### config.mk
export PLATFORM = ihp-sg13g2
export DESIGN_NAME = board_io_peripherals
export DESIGN_NICKNAME = d
export VERILOG_FILES = /design/src/rtl/board_io_pkg.sv /design/src/rtl/board_io_peripherals_ps2_rx.sv /design/src/rtl/board_io_peripherals.sv
export SDC_FILE = /design/constraint.sdc
export NUM_CORES = 1
export LEC_CHECK = 0
export ABC_AREA = 1
export BUFFER_PORTS_ARGS = -buffer_cell sg13g2_buf_2
export CAP_MARGIN = 25
export CORE_MARGIN = 35
export CORE_UTILIZATION = 25
export CTS_CLUSTER_SIZE = 6
export DETAILED_ROUTE_END_ITERATION = 7
export HOLD_SLACK_MARGIN = 0.12
export PLACE_DENSITY_LB_ADDON = 0.25
export SLEW_MARGIN = 10
export SYNTH_ARGS = -nofsm -noshare
export SYNTH_HDL_FRONTEND = slang
export SYNTH_SLANG_ARGS = --single-unit
### constraint.sdc
create_clock -name clk -period 4.4 [get_ports clk]
set_clock_uncertainty 0.15 [all_clocks]
set_input_delay 0 -clock clk [delete_from_list [all_inputs] [get_ports clk]]
set_output_delay 0 -clock clk [all_outputs]
set_load 0.02 [all_outputs]
### src/rtl/board_io_pkg.sv
// Shared constants for the board I/O peripheral cluster: PS/2 frame size and
// default sizing of the running light and scan-code FIFO.
package board_io_pkg;

    localparam int PS2_FRAME_BITS       = 11;
    localparam int DEFAULT_FIFO_DEPTH   = 8;
    localparam int DEFAULT_LIGHT_PERIOD = 5_000_000;

endpackage

### src/rtl/board_io_peripherals_ps2_rx.sv
// PS/2 keyboard receiver: clock synchronizer, frame capture with start/stop/parity
// validation, and a scan-code FIFO that keeps one slot empty to tell full from empty.
module ps2_rx
    import board_io_pkg::*;
#(
    parameter int FIFO_DEPTH = DEFAULT_FIFO_DEPTH
) (
    input  logic       clk,
    input  logic       rst,
    input  logic       ps2_clk,
    input  logic       ps2_data,
    input  logic       nextdata_n,
    output logic [7:0] kbd_data,
    output logic       kbd_ready,
    output logic       kbd_overflow
);

    localparam int PTR_W = $clog2(FIFO_DEPTH);
    localparam logic [3:0] LAST_BIT = 4'(PS2_FRAME_BITS - 1);

    logic [2:0]       ps2_sync;
    logic [9:0]       buffer;
    logic [3:0]       count;
    logic [7:0]       fifo [FIFO_DEPTH];
    logic [PTR_W-1:0] w_ptr;
    logic [PTR_W-1:0] r_ptr;
    logic [PTR_W-1:0] w_next;

    logic sample;
    logic frame_end;
    logic frame_valid;
    logic fifo_full;
    logic do_write;
    logic do_pop;

    // ps2_data is taken raw: it is stable for the whole low phase of ps2_clk.
    assign sample      = ps2_sync[2] & ~ps2_sync[1];
    assign frame_end   = sample && (count == LAST_BIT);
    assign frame_valid = ~buffer[0] & ps2_data & (^buffer[9:1]);
    assign w_next      = w_ptr + PTR_W'(1);
    assign fifo_full   = (w_next == r_ptr);
    assign do_write    = frame_end && frame_valid && !fifo_full;
    assign do_pop      = !nextdata_n && kbd_ready;

    assign kbd_ready = (w_ptr != r_ptr);
    assign kbd_data  = fifo[r_ptr];

    always_ff @(posedge clk) begin
        if (rst) begin
            ps2_sync     <= 3'b000;
            buffer       <= '0;
            count        <= '0;
            w_ptr        <= '0;
            r_ptr        <= '0;
            kbd_overflow <= 1'b0;
        end else begin
            ps2_sync <= {ps2_sync[1:0], ps2_clk};
            if (sample) begin
                if (count < LAST_BIT) begin
                    buffer[count] <= ps2_data;
                    count         <= count + 4'd1;
                end else begin
                    count <= '0;
                end
            end
            if (do_write) begin
                w_ptr <= w_next;
            end
            if (frame_end && frame_valid && fifo_full) begin
                kbd_overflow <= 1'b1;
            end
            if (do_pop) begin
                r_ptr <= r_ptr + PTR_W'(1);
            end
        end
    end

    // Storage needs no reset; only the pointers define what is valid.
    always_ff @(posedge clk) begin
        if (do_write) begin
            fifo[w_ptr] <= buffer[8:1];
        end
    end

endmodule

### src/rtl/board_io_peripherals.sv
// Board I/O cluster: 2-bit switch-field mux, rotating one-hot running light and
// the PS/2 keyboard receiver.
module board_io_peripherals
    import board_io_pkg::*;
#(
    parameter int LIGHT_PERIOD = DEFAULT_LIGHT_PERIOD,
    parameter int FIFO_DEPTH   = DEFAULT_FIFO_DEPTH
) (
    input  logic        clk,
    input  logic        rst,
    input  logic [1:0]  mux_sel,
    input  logic [1:0]  mux_x0,
    input  logic [1:0]  mux_x1,
    input  logic [1:0]  mux_x2,
    input  logic [1:0]  mux_x3,
    output logic [1:0]  mux_f,
    output logic [15:0] led,
    input  logic        ps2_clk,
    input  logic        ps2_data,
    input  logic        nextdata_n,
    output logic [7:0]  kbd_data,
    output logic        kbd_ready,
    output logic        kbd_overflow
);

    localparam logic [31:0] CNT_LAST = 32'(LIGHT_PERIOD - 1);

    logic [31:0] cnt;

    always_comb begin
        mux_f = mux_x0;
        case (mux_sel)
            2'd0: mux_f = mux_x0;
            2'd1: mux_f = mux_x1;
            2'd2: mux_f = mux_x2;
            2'd3: mux_f = mux_x3;
            default: mux_f = mux_x0;
        endcase
    end

    always_ff @(posedge clk) begin
        if (rst) begin
            cnt <= '0;
            led <= 16'h0001;
        end else if (cnt == CNT_LAST) begin
            cnt <= '0;
            led <= {led[14:0], led[15]};
        end else begin
            cnt <= cnt + 32'd1;
        end
    end

    ps2_rx #(
        .FIFO_DEPTH(FIFO_DEPTH)
    ) u_ps2_rx (
        .clk         (clk),
        .rst         (rst),
        .ps2_clk     (ps2_clk),
        .ps2_data    (ps2_data),
        .nextdata_n  (nextdata_n),
        .kbd_data    (kbd_data),
        .kbd_ready   (kbd_ready),
        .kbd_overflow(kbd_overflow)
    );

endmodule

==> results.txt, run 1 <==
----------------------------------------------------
[Place]
  Placer congestion estimate ... between 0.4 and 0.5
  Post-DP HPWL ... 15,600 um
  Post-placement cell area ... approximately 13,000 um2
  Cell total after placement ... between 900 and 1,000
  IO buf count ... 42

[Timing]
  Pins over their fanout limit ... 1
  Final critical delay including setup and external delays ... roughly 2.7 ns
  Count of final setup violators ... 0
  Worst relative slew slack ... 0.898
  Ratio of final minimum period to clock period ... 0.612
  WHS ... ~0.12 ns
  Setup TNS ... 0 ns
  Setup repair after global routing missed its margin ... false
  Fin. max-slew vios ... 0
  Number of hold violations in the final report ... 0
  Slew at the pin closest to its max-slew limit ... 0.256 ns
  Max Fclk ... 372 MHz

[Pwr]
  Power density relative to cell area ... between 200 and 250 nW/um2
  Total leakage power ... approximately 2000 nW
  Maximum vdd drop ... 0.00507 V

[Layout]
  Post-route non-filler standard cell count ... 1,009
  Ratio of cells with drive above 1 in the final layout ... 0.100
  Register area ... ~6800 um2
  Total of fill cells in the finished design ... around 3,100
  Fin area ... approximately 15,000 um2
  Area taken by multi-input logic gates ... 4270 um2
  Synthesis-to-layout area growth ... 26.6%
  Total Nets Final ... 1,015
  Number of antenna repair diodes ... 0

[Synthesis]
  Number of synthesized register bits ... 139
  Gate count of the mapped netlist ... approximately 750
  Most common cell in the netlist ... sg13g2_o21ai_1
  Cell accounting for the most synthesized area ... sg13g2_dfrbpq_1
  Library cells used by synthesis ... 26
  Sequential cell area fraction in the yosys report ... 0.573
  Mapped Area ... 11,900 um2
  Share of Yosys cell area claimed by the top area cell type ... 0.573
  Mean cell area of the mapped netlist ... 15.8 um2
  Most frequent cells after synthesis ... 140 x sg13g2_o21ai_1, 139 x sg13g2_dfrbpq_1, 95 x sg13g2_inv_1, 92 x sg13g2_nor2_1, 81 x sg13g2_nand2_1
  Number of warning messages in the yosys log ... 1
  Primary FF master, synth ... sg13g2_dfrbpq_1
  Cells taking the most area after synthesis ... sg13g2_dfrbpq_1 57%, sg13g2_o21ai_1 11%, sg13g2_nor2_1 5.6%, sg13g2_nand2_1 4.9%, sg13g2_a21oi_1 4.6%

[Drt]
  Final routed DRC violation total ... 0
  Detail-routed net length per standard cell ... 20.3 um
  Antenna-violating nets left ... 0
  TritonRoute pass-1 iters ... 4
  Drt total wl ... 20,500 um
  Number of vias after detailed routing ... 5,204
  Starting DRT DRC Count ... approximately 110
  Detail-routed via count per cell ... 5.16

[CTS]
  Cells resized by post-CTS repair ... 0
  Buffers from clock root to sink, at most ... 3
  Maximum level of the CTS H-tree ... 5
  CTS tree ... built
  Number of clock buffers inserted by TritonCTS ... 49
  Clock latency on the worst-skew pair ... 0.38 ns
  Clock-pin slew on the worst setup and hold paths ... 0.03 ns
  TritonCTS Sinks ... 139
  Cell at the root of the clock tree ... sg13g2_buf_8

[Floorplan]
  DIE AREA ... about 83,000 um2
  Horizontal die dimension ... 288 um
  I/O Pins ... 43
  Total core area ... 46,100 um2
  Floorplan row count ... 56
  Die span in y ... 288 um
  Starting density of the core ... 0.258
  # Taps ... 0

[Global routing]
  Global-route wire length before repair ... approximately 33,000 um
  Pin count of the biggest net entering global routing ... 17
  Number of global-route vias before repair ... 5,541
  Number of antenna violations at the first check in global routing ... 0
  Total global-route track usage ... 0.0330
  Total global routing overflow ... 0

[Outcome]
  Failing checks ... max-fanout violations
  Run status ... finished with violations

[Critical path]
  FF-to-FF End ... cnt[30]
  Critical path type ... reg -> reg
  Worst Setup SP ... cnt[0]
  Maximum fanout count along the critical path ... 5
  Critical path startpoint category ... flop
  R2R cell count ... 15
  Endpoint class of the critical path ... flop
  Required time at the worst-slack endpoint ... about 4.5 ns
  Data arrival at the endpoint of the critical path ... 2.78 ns
  R2R Setup Slk ... 1.71 ns
  Launching point of the worst reg2reg path ... cnt[0]
  Critical path endpoint ... cnt[30]

[Worst hold path]
  Class of the tightest hold or removal check ... reg -> reg

[Job]
  Max-cap check violation count ... 0

----------------------------------------------------
-- area by class of cell --
cell class | count | area share
multi-input combinational | 480 | 0.284
timing repair buffer | 96 | 0.0580
tie | 139 | 0.0671
clock buffer | 49 | 0.100
clock inverter | 11 | 0.00398
sequential | 139 | 0.453
inverter | 95 | 0.0344
-- kinds of logic (layout without fill, tap and decap cells) --
family	Yosys count	in the layout	share of synthesized area
simple gates	257	257	0.177
other cells	1	139	0.000611
compound gates	203	203	0.156
mux	8	8	0.0122
xor+xnor	12	12	0.0147
flops	139	139	0.573
buf+inv	133	251	0.0667
-- worst max-delay path, stage by stage (launching register included) --
cell             delay (ns)
sg13g2_dfrbpq_1        0.19
sg13g2_nand2_2         0.07
sg13g2_nor3_2          0.12
sg13g2_nand4_1         0.21
sg13g2_nor3_2          0.16
sg13g2_nand4_1         0.20
sg13g2_nor3_2          0.17
sg13g2_nand4_1         0.21
sg13g2_nor3_2          0.16
sg13g2_nand3_1         0.18
sg13g2_nor3_2          0.17
sg13g2_nand3_1         0.17
sg13g2_nor3_2          0.17
sg13g2_and2_1          0.16
sg13g2_nor2_2          0.04
sg13g2_nor2_2          0.04
-- placed cells by master, fill, tap and decap left out --
| cell type | n |
|---|---|
| sg13g2_nor2b_1 | 3 |
| sg13g2_nand2_2 | 1 |
| sg13g2_inv_1 | 106 |
| sg13g2_nor2_1 | 92 |
| sg13g2_buf_2 | 42 |
| sg13g2_mux2_1 | 8 |
| sg13g2_buf_8 | 33 |
| sg13g2_and2_1 | 4 |
| sg13g2_nor3_1 | 34 |
| sg13g2_o21ai_1 | 140 |
| sg13g2_xor2_1 | 2 |
| sg13g2_dlygate4sd3_1 | 11 |
| sg13g2_and3_1 | 2 |
| sg13g2_buf_16 | 16 |
| sg13g2_nand4_1 | 9 |
| sg13g2_a22oi_1 | 1 |
| sg13g2_or2_1 | 1 |
| sg13g2_buf_1 | 43 |
| sg13g2_nand2_1 | 81 |
| sg13g2_a221oi_1 | 1 |
| sg13g2_xnor2_1 | 10 |
| sg13g2_nand3_1 | 15 |
| sg13g2_nor2_2 | 2 |
| sg13g2_dfrbpq_1 | 139 |
| sg13g2_a21oi_1 | 60 |
| sg13g2_nor3_2 | 6 |
| sg13g2_nor4_1 | 5 |
| sg13g2_nand2b_1 | 2 |
| sg13g2_tiehi | 139 |
| sg13g2_a21oi_2 | 1 |
-- metrics by stage --
step | power, mW | worst slack (ns) | utilization
finish | 3.31 | 1.71 | 0.326
global route | 3.41 | 1.40 | 0.326
CTS | 3.33 | 1.70 | 0.326
detailed placement | 1.77 | 1.70 | 0.288
global placement | 1.77 | 1.79 | 0.288
floorplan | 1.75 | 2.08 | -
-- per-layer routing --
layer / part of all wire / vias to the layer above / global-route usage / wire [um]
Metal5: 0 / - / 0 / 0
Metal4: 0.0010 / 0 / 0 / 21
Metal3: 0.48 / 10 / 0.0598 / 9830
Metal2: 0.52 / 2244 / 0.0732 / 10600
Metal1: - / 2950 / - / -
-- timing repair --
item,in CTS,in global routing
setup buffers,0,0
hold endpoints to repair,45,0
hold buffers,11,0
-- worst min-delay path by stage --
stage,to,cells after the start,start
CTS,u_ps2_rx.ps2_sync[2],2,u_ps2_rx.ps2_sync[1]
detailed placement,u_ps2_rx.ps2_sync[0],2,rst
finish,u_ps2_rx.ps2_sync[2],2,u_ps2_rx.ps2_sync[1]
floorplan,u_ps2_rx.ps2_sync[0],1,ps2_clk
global route,u_ps2_rx.ps2_sync[2],2,u_ps2_rx.ps2_sync[1]
global placement,u_ps2_rx.ps2_sync[0],2,rst
-- power breakdown --
group	switching (mW)	internal, mW
Combinational	0.0291	0.0142
Sequential	0.00115	1.71
Clock	0.460	1.08
Total	0.491	2.81
-- registers in the layout (all words and copies together), names as in the netlist, named ones only --
name and cells:
u_ps2_rx.w_ptr 3, led 16, u_ps2_rx.fifo 64, cnt 32, u_ps2_rx.ps2_sync 3, u_ps2_rx.r_ptr 3
u_ps2_rx.count 4, u_ps2_rx.buffer 10, u_ps2_rx.kbd_overflow 1
Power figures use the tool's default switching activity.
==> run 2, diff against run 1 <==
Clock period 4.4 ns to 2.8 ns, I/O delays scaled along.
==> results.txt, run 2 (synthesis gave the netlist of run 1 again) <==
----------------------------------------------------
[Outcome]
  Run status ... finished with violations (unchanged)
  Failing checks ... max-fanout violations, negative setup slack (was max-fanout violations)

[Critical path]
  Data arrival at the endpoint of the critical path ... 2.99 ns (was 2.78 ns)
  Cell repeated most along the worst path ... sg13g2_buf_1 (was sg13g2_nor3_2)
  Kind of cell with the highest combined delay on the critical path ... buffers and inverters (was simple AND/OR/NAND/NOR gates)
  Launching point of the worst reg2reg path ... cnt[2] (was cnt[0])
  Required time at the worst-slack endpoint ... 2.89 ns (was 4.49 ns)
  R2R Setup Slk ... -0.1 ns (was 1.71 ns)
  Crit path depth ... 32 (was 15)
  CP bufs+invs ... 30 (was 0)
  Endpoint class of the critical path ... flop (unchanged)
  Critical path startpoint category ... flop (unchanged)
  Slowest library cell on the worst path ... sg13g2_dfrbpq_1 (was sg13g2_nand4_1)
  Critical path endpoint ... cnt[3] (was cnt[30])
  FF-to-FF End ... cnt[3] (was cnt[30])
  Maximum fanout count along the critical path ... 4 (was 5)
  R2R cell count ... 32 (was 15)
  Largest incremental delay on the critical path ... 0.18 ns (was 0.21 ns)
  Critical path type ... reg -> reg (unchanged)
  Worst Setup SP ... cnt[2] (was cnt[0])

[Place]
  Placer congestion estimate ... 0.494 (was 0.496)
  Post-DP HPWL ... 15,600 um (about the same)
  Post-placement cell area ... 13,300 um2 (about the same)
  Post-Place Worst Slack ... 0.0960 ns (was 1.70 ns)
  Cell total after placement ... 936 (was 938)
  IO buf count ... 42 (unchanged)

[Layout]
  Fin area ... 15,600 um2 (was 15,000 um2)
  Core Util, Final ... 0.338 (was 0.326)
  Top Registers ... u_ps2_rx.fifo: 64 flops, cnt: 32 flops, led: 16 flops (unchanged)
  Number of antenna repair diodes ... 0 (unchanged)
  Most used cells in the layout excluding fill and tap cells ... 140 x sg13g2_o21ai_1, 139 x sg13g2_tiehi, 137 x sg13g2_dfrbpq_1, 110 x sg13g2_buf_1, 106 x sg13g2_inv_1 (was 140 x sg13g2_o21ai_1, 139 x sg13g2_dfrbpq_1, 139 x sg13g2_tiehi, 106 x sg13g2_inv_1, 92 x sg13g2_nor2_1)
  Most common library cell in the layout ignoring fill and taps ... sg13g2_o21ai_1 (unchanged)
  Reg with most FFs ... u_ps2_rx.fifo (unchanged)
  Post-route non-filler standard cell count ... 1,080 (was 1,009)
  Synthesis-to-layout area growth ... 31.1% (was 26.6%)
  Ratio of cells with drive above 1 in the final layout ... 0.0981 (was 0.100)
  Number of flip-flops under the largest register name ... 64 (unchanged)
  Total Nets Final ... 1,086 (was 1,015)

[Job]
  Max-cap check violation count ... 0 (unchanged)

[Drt]
  Detail-routed via count per cell ... 5.13 (was 5.16)
  TritonRoute pass-1 iters ... 4 (unchanged)
  Number of vias after detailed routing ... 5,541 (was 5,204)
  Detail-routed net length per standard cell ... 20.6 um (was 20.3 um)
  Antenna-violating nets left ... 0 (unchanged)
  Final routed DRC violation total ... 0 (unchanged)
  Drt total wl ... 22,300 um (was 20,500 um)
  Starting DRT DRC Count ... 171 (was 114)

[Timing]
  Max Fclk ... 345 MHz (was 372 MHz)
  WHS ... 0.118 ns (was 0.123 ns)
  Setup repair after global routing missed its margin ... true (was false)
  Ratio of final minimum period to clock period ... 1.04 (was 0.612)
  Pins over their fanout limit ... 1 (unchanged)
  Count of final setup violators ... 1 (was 0)
  Number of hold violations in the final report ... 0 (unchanged)
  Fin. max-slew vios ... 0 (unchanged)
  Setup slack of the critical path after layout ... -0.100 ns (was 1.71 ns)
  Setup TNS ... -0.100 ns (was 0 ns)
  Worst relative slew slack ... 0.788 (was 0.898)
  Final critical delay including setup and external delays ... 2.90 ns (was 2.69 ns)
  Slew at the pin closest to its max-slew limit ... 0.531 ns (was 0.256 ns)

[Global routing]
  Total global-route track usage ... 0.0333 (was 0.0330)
  Pin count of the biggest net entering global routing ... 17 (unchanged)
  Number of antenna violations at the first check in global routing ... 0 (unchanged)
  Number of global-route vias before repair ... 5,464 (was 5,541)
  Total global routing overflow ... 0 (unchanged)
  Global-route wire length before repair ... 33,500 um (was 33,100 um)

[Floorplan]
  Floorplan row count ... 56 (unchanged)
  Die span in y ... 288 um (unchanged)
  I/O Pins ... 43 (unchanged)
  # Taps ... 0 (unchanged)
  DIE AREA ... 83,000 um2 (unchanged)
  Total core area ... 46,100 um2 (unchanged)
  Starting density of the core ... 0.258 (unchanged)
  Horizontal die dimension ... 288 um (unchanged)

[CTS]
  Clock-pin slew on the worst setup and hold paths ... 0.02 ns (was 0.03 ns)
  Number of clock buffers inserted by TritonCTS ... 49 (unchanged)
  Clock latency on the worst-skew pair ... 0.37 ns (was 0.38 ns)
  Buffers from clock root to sink, at most ... 3 (unchanged)
  CTS tree ... built (unchanged)
  Cell at the root of the clock tree ... sg13g2_buf_8 (unchanged)
  TritonCTS Sinks ... 139 (unchanged)
  Maximum level of the CTS H-tree ... 5 (unchanged)

[Pwr]
  Total Power Consumption ... 5.20 mW (was 3.31 mW)
  Power density relative to cell area ... 334 nW/um2 (was 220 nW/um2)
  Total leakage power ... 1970 nW (was 2000 nW)
  Maximum vdd drop ... 0.00405 V (was 0.00507 V)

[Worst hold path]
  Class of the tightest hold or removal check ... reg -> reg (unchanged)

----------------------------------------------------
[run 2: final cells by class]
cell class | instances | area (um2)
fillers | 3072 | 30600
flip-flops and latches | 139 | 6810
tie cells | 139 | 1010
clock inverters | 11 | 59.9
clock buffers | 49 | 1500
repair buffers | 167 | 1400
multi-input cells | 480 | 4270
inverters | 95 | 517
[run 2: power breakdown]
part,switching [mW],internal (mW),total [mW]
registers,0.00230,2.70,2.70
logic,0.0502,0.0273,0.0777
clock network,0.723,1.70,2.43
[run 2: worst min-delay path by stage]
stage | from | end | slack, ns | cells after the start
global placement | ps2_clk | u_ps2_rx.ps2_sync[0] | 0.01 | 2
finish | u_ps2_rx.ps2_sync[1] | u_ps2_rx.ps2_sync[2] | 0.12 | 2
global route | cnt[0] | cnt[0] | 0.13 | 1
floorplan | ps2_clk | u_ps2_rx.ps2_sync[0] | -0.06 | 1
CTS | u_ps2_rx.ps2_sync[1] | u_ps2_rx.ps2_sync[2] | 0.12 | 2
detailed placement | ps2_clk | u_ps2_rx.ps2_sync[0] | 0.02 | 2
[run 2: metal layers]
layer   track usage  part of all wire  vias to the layer above  wire [um]
Metal5            0                 0                        -          0
Metal4            0             0.025                        0        568
Metal3       0.0585              0.45                       60       9930
Metal2       0.0763              0.53                     2386      11800
Metal1            -                 -                     3095          -
[run 2: worst min-delay path, stage by stage (launching register included)]
cell and delay [ns]:
sg13g2_dfrbpq_1 0.16, sg13g2_inv_1 0.04, sg13g2_nor2_1 0.03
[run 2: what timing repair did]
item	in CTS	in global routing
endpoints found under the hold margin	53	0
setup endpoints to repair	0	4
hold buffers	12	0
setup buffers	0	72
gates resized for setup	0	2
==> run 3, diff against run 2 <==
Settings changed: GPL_TIMING_DRIVEN set to 0.
==> results.txt, run 3 (synthesis gave the netlist of run 1 again) <==
----------------------------------------------------
[Timing]
  Fin. max-slew vios ... 0 (unchanged)
  Count of final setup violators ... 1 (unchanged)
  WHS ... 0.120 ns (was 0.118 ns)
  Ratio of final minimum period to clock period ... 1.01 (was 1.04)
  Worst relative slew slack ... 0.868 (was 0.788)
  Final critical delay including setup and external delays ... 2.84 ns (was 2.90 ns)
  Pins over their fanout limit ... 1 (unchanged)
  Setup TNS ... -0.0368 ns (was -0.100 ns)
  Max Fclk ... 353 MHz (was 345 MHz)
  Number of hold violations in the final report ... 0 (unchanged)
  Slew at the pin closest to its max-slew limit ... 0.331 ns (was 0.531 ns)
  Setup slack of the critical path after layout ... -0.0368 ns (was -0.100 ns)
  Setup repair after global routing missed its margin ... true (unchanged)

[Drt]
  Detail-routed net length per standard cell ... 22.7 um (was 20.6 um)
  Antenna-violating nets left ... 0 (unchanged)
  Drt total wl ... 24,400 um (was 22,300 um)
  Detail-routed via count per cell ... 5.24 (was 5.13)
  Metal2 routed wirelength after detailed routing ... 12,300 um (was 11,800 um)
  Final routed DRC violation total ... 0 (unchanged)
  Metal3 layer wire length in the routed design ... 11,900 um (was 9930 um)
  Number of vias after detailed routing ... 5,654 (was 5,541)
  Starting DRT DRC Count ... 196 (was 171)
  Metal4 wire length ... 246 um (was 568 um)
  TritonRoute pass-1 iters ... 4 (unchanged)

[Global routing]
  Total global-route track usage ... 0.0374 (was 0.0333)
  Number of antenna violations at the first check in global routing ... 0 (unchanged)
  Global routing usage on Metal2 ... 0.0826 (was 0.0763)
  Total global routing overflow ... 0 (unchanged)
  Busiest layer in global routing ... Metal2 (unchanged)
  Number of global-route vias before repair ... 5,700 (was 5,464)
  Global-route wire length before repair ... 36,400 um (was 33,500 um)
  Pin count of the biggest net entering global routing ... 17 (unchanged)
  Metal4 Use GR ... 0 (unchanged)
  GRT Metal3 Usage ... 0.0683 (was 0.0585)

[Layout]
  Synthesis-to-layout area growth ... 31.2% (was 31.1%)
  Core Util, Final ... 0.338 (about the same)
  Most common library cell in the layout ignoring fill and taps ... sg13g2_o21ai_1 (unchanged)
  Reg with most FFs ... u_ps2_rx.fifo (unchanged)
  Number of flip-flops under the largest register name ... 64 (unchanged)
  Total Nets Final ... 1,085 (was 1,086)
  Ratio of cells with drive above 1 in the final layout ... 0.0982 (was 0.0981)
  Top Registers ... u_ps2_rx.fifo: 64 flops, cnt: 32 flops, led: 16 flops (unchanged)
  Most used cells in the layout excluding fill and tap cells ... 140 x sg13g2_o21ai_1, 139 x sg13g2_tiehi, 137 x sg13g2_dfrbpq_1, 110 x sg13g2_buf_1, 106 x sg13g2_inv_1 (unchanged)
  Number of antenna repair diodes ... 0 (unchanged)
  Total of fill cells in the finished design ... 3,055 (was 3,072)
  Fin area ... 15,600 um2 (about the same)
  Post-route non-filler standard cell count ... 1,079 (was 1,080)

[Worst hold path]
  Worst hold stages ... 1 (was 2)
  WHS Endpoint ... cnt[0] (was u_ps2_rx.ps2_sync[2])
  Worst hold start ... cnt[0] (was u_ps2_rx.ps2_sync[1])
  Class of the tightest hold or removal check ... reg -> reg (unchanged)

[CTS]
  CTS tree ... built (unchanged)
  TritonCTS Sinks ... 139 (unchanged)
  Buffers from clock root to sink, at most ... 3 (unchanged)
  Cell at the root of the clock tree ... sg13g2_buf_8 (unchanged)
  Clock latency on the worst-skew pair ... 0.36 ns (was 0.37 ns)
  Clock-pin slew on the worst setup and hold paths ... 0.03 ns (was 0.02 ns)
  Maximum level of the CTS H-tree ... 5 (unchanged)
  Number of clock buffers inserted by TritonCTS ... 49 (unchanged)

[Outcome]
  Failing checks ... max-fanout violations, negative setup slack (unchanged)
  Run status ... finished with violations (unchanged)

[Critical path]
  Largest incremental delay on the critical path ... 0.20 ns (was 0.18 ns)
  Critical path type ... reg -> reg (unchanged)
  CP bufs+invs ... 29 (was 30)
  FF-to-FF End ... cnt[3] (unchanged)
  Slowest library cell on the worst path ... sg13g2_dfrbpq_2 (was sg13g2_dfrbpq_1)
  Critical path startpoint category ... flop (unchanged)
  Required time at the worst-slack endpoint ... 2.87 ns (was 2.89 ns)
  Crit path depth ... 33 (was 32)
  R2R cell count ... 33 (was 32)
  Cell repeated most along the worst path ... sg13g2_buf_1 (unchanged)
  Endpoint class of the critical path ... flop (unchanged)
  Maximum fanout count along the critical path ... 3 (was 4)
  Data arrival at the endpoint of the critical path ... 2.91 ns (was 2.99 ns)
  R2R Setup Slk ... -0.04 ns (was -0.1 ns)
  Launching point of the worst reg2reg path ... cnt[1] (was cnt[2])
  Kind of cell with the highest combined delay on the critical path ... buffers and inverters (unchanged)

[Floorplan]
  Starting density of the core ... 0.258 (unchanged)
  Floorplan row count ... 56 (unchanged)
  DIE AREA ... 83,000 um2 (unchanged)
  Total core area ... 46,100 um2 (unchanged)
  I/O Pins ... 43 (unchanged)
  Horizontal die dimension ... 288 um (unchanged)
  Die span in y ... 288 um (unchanged)
  # Taps ... 0 (unchanged)

[Job]
  Max-cap check violation count ... 0 (unchanged)

[Pwr]
  Maximum vdd drop ... 0.00442 V (was 0.00405 V)
  Power density relative to cell area ... 335 nW/um2 (was 334 nW/um2)
  Total Power Consumption ... 5.22 mW (was 5.20 mW)
  Total leakage power ... 1970 nW (about the same)

[Place]
  Post-Place Worst Slack ... 0.0289 ns (was 0.0960 ns)
  IO buf count ... 41 (was 42)
  Placer congestion estimate ... 0.494 (unchanged)
  Cell total after placement ... 960 (was 936)
  Post-DP HPWL ... 17,700 um (was 15,600 um)
  Post-placement cell area ... 13,500 um2 (was 13,300 um2)

----------------------------------------------------
run 3: where the power goes:
| part | total [mW] | internal (mW) | switching [mW] |
|---|---|---|---|
| Sequential | 2.70 | 2.70 | 0.00222 |
| Combinational | 0.0800 | 0.0283 | 0.0516 |
| Clock | 2.44 | 1.70 | 0.737 |
run 3: area by class of cell:
class / count / area, um2 / share of cell area
tie: 139 / 1010 / 0.0647
inverter: 95 / 517 / 0.0332
timing repair buffer: 128 / 1120 / 0.0722
clock buffer: 49 / 1500 / 0.0965
buffer: 38 / 276 / 0.0177
multi-input combinational: 480 / 4280 / 0.275
sequential: 139 / 6810 / 0.437
clock inverter: 11 / 59.9 / 0.00384
run 3: timing repair:
item,in CTS,in global routing
resized for setup,0,4
endpoints found under the setup margin,0,7
hold endpoints to repair,46,0
setup buffers,0,46
hold buffers,13,0
run 3: worst max path at each step:
stage | from | slack (ns) | endpoint
final | cnt[1] | -0.04 | cnt[3]
after global routing | cnt[0] | -0.24 | cnt[3]
after CTS | cnt[0] | 0.01 | cnt[30]
after detailed placement | cnt[0] | 0.03 | cnt[30]
after global placement | cnt[0] | 0.04 | cnt[30]
after floorplan | cnt[0] | 0.48 | cnt[30]
run 3: layer usage:
layer   vias to the layer above  share of wire
Metal1                     3096              -
Metal2                     2511           0.50
Metal3                       47           0.49
Metal4                        0          0.010
Metal5                        -              0
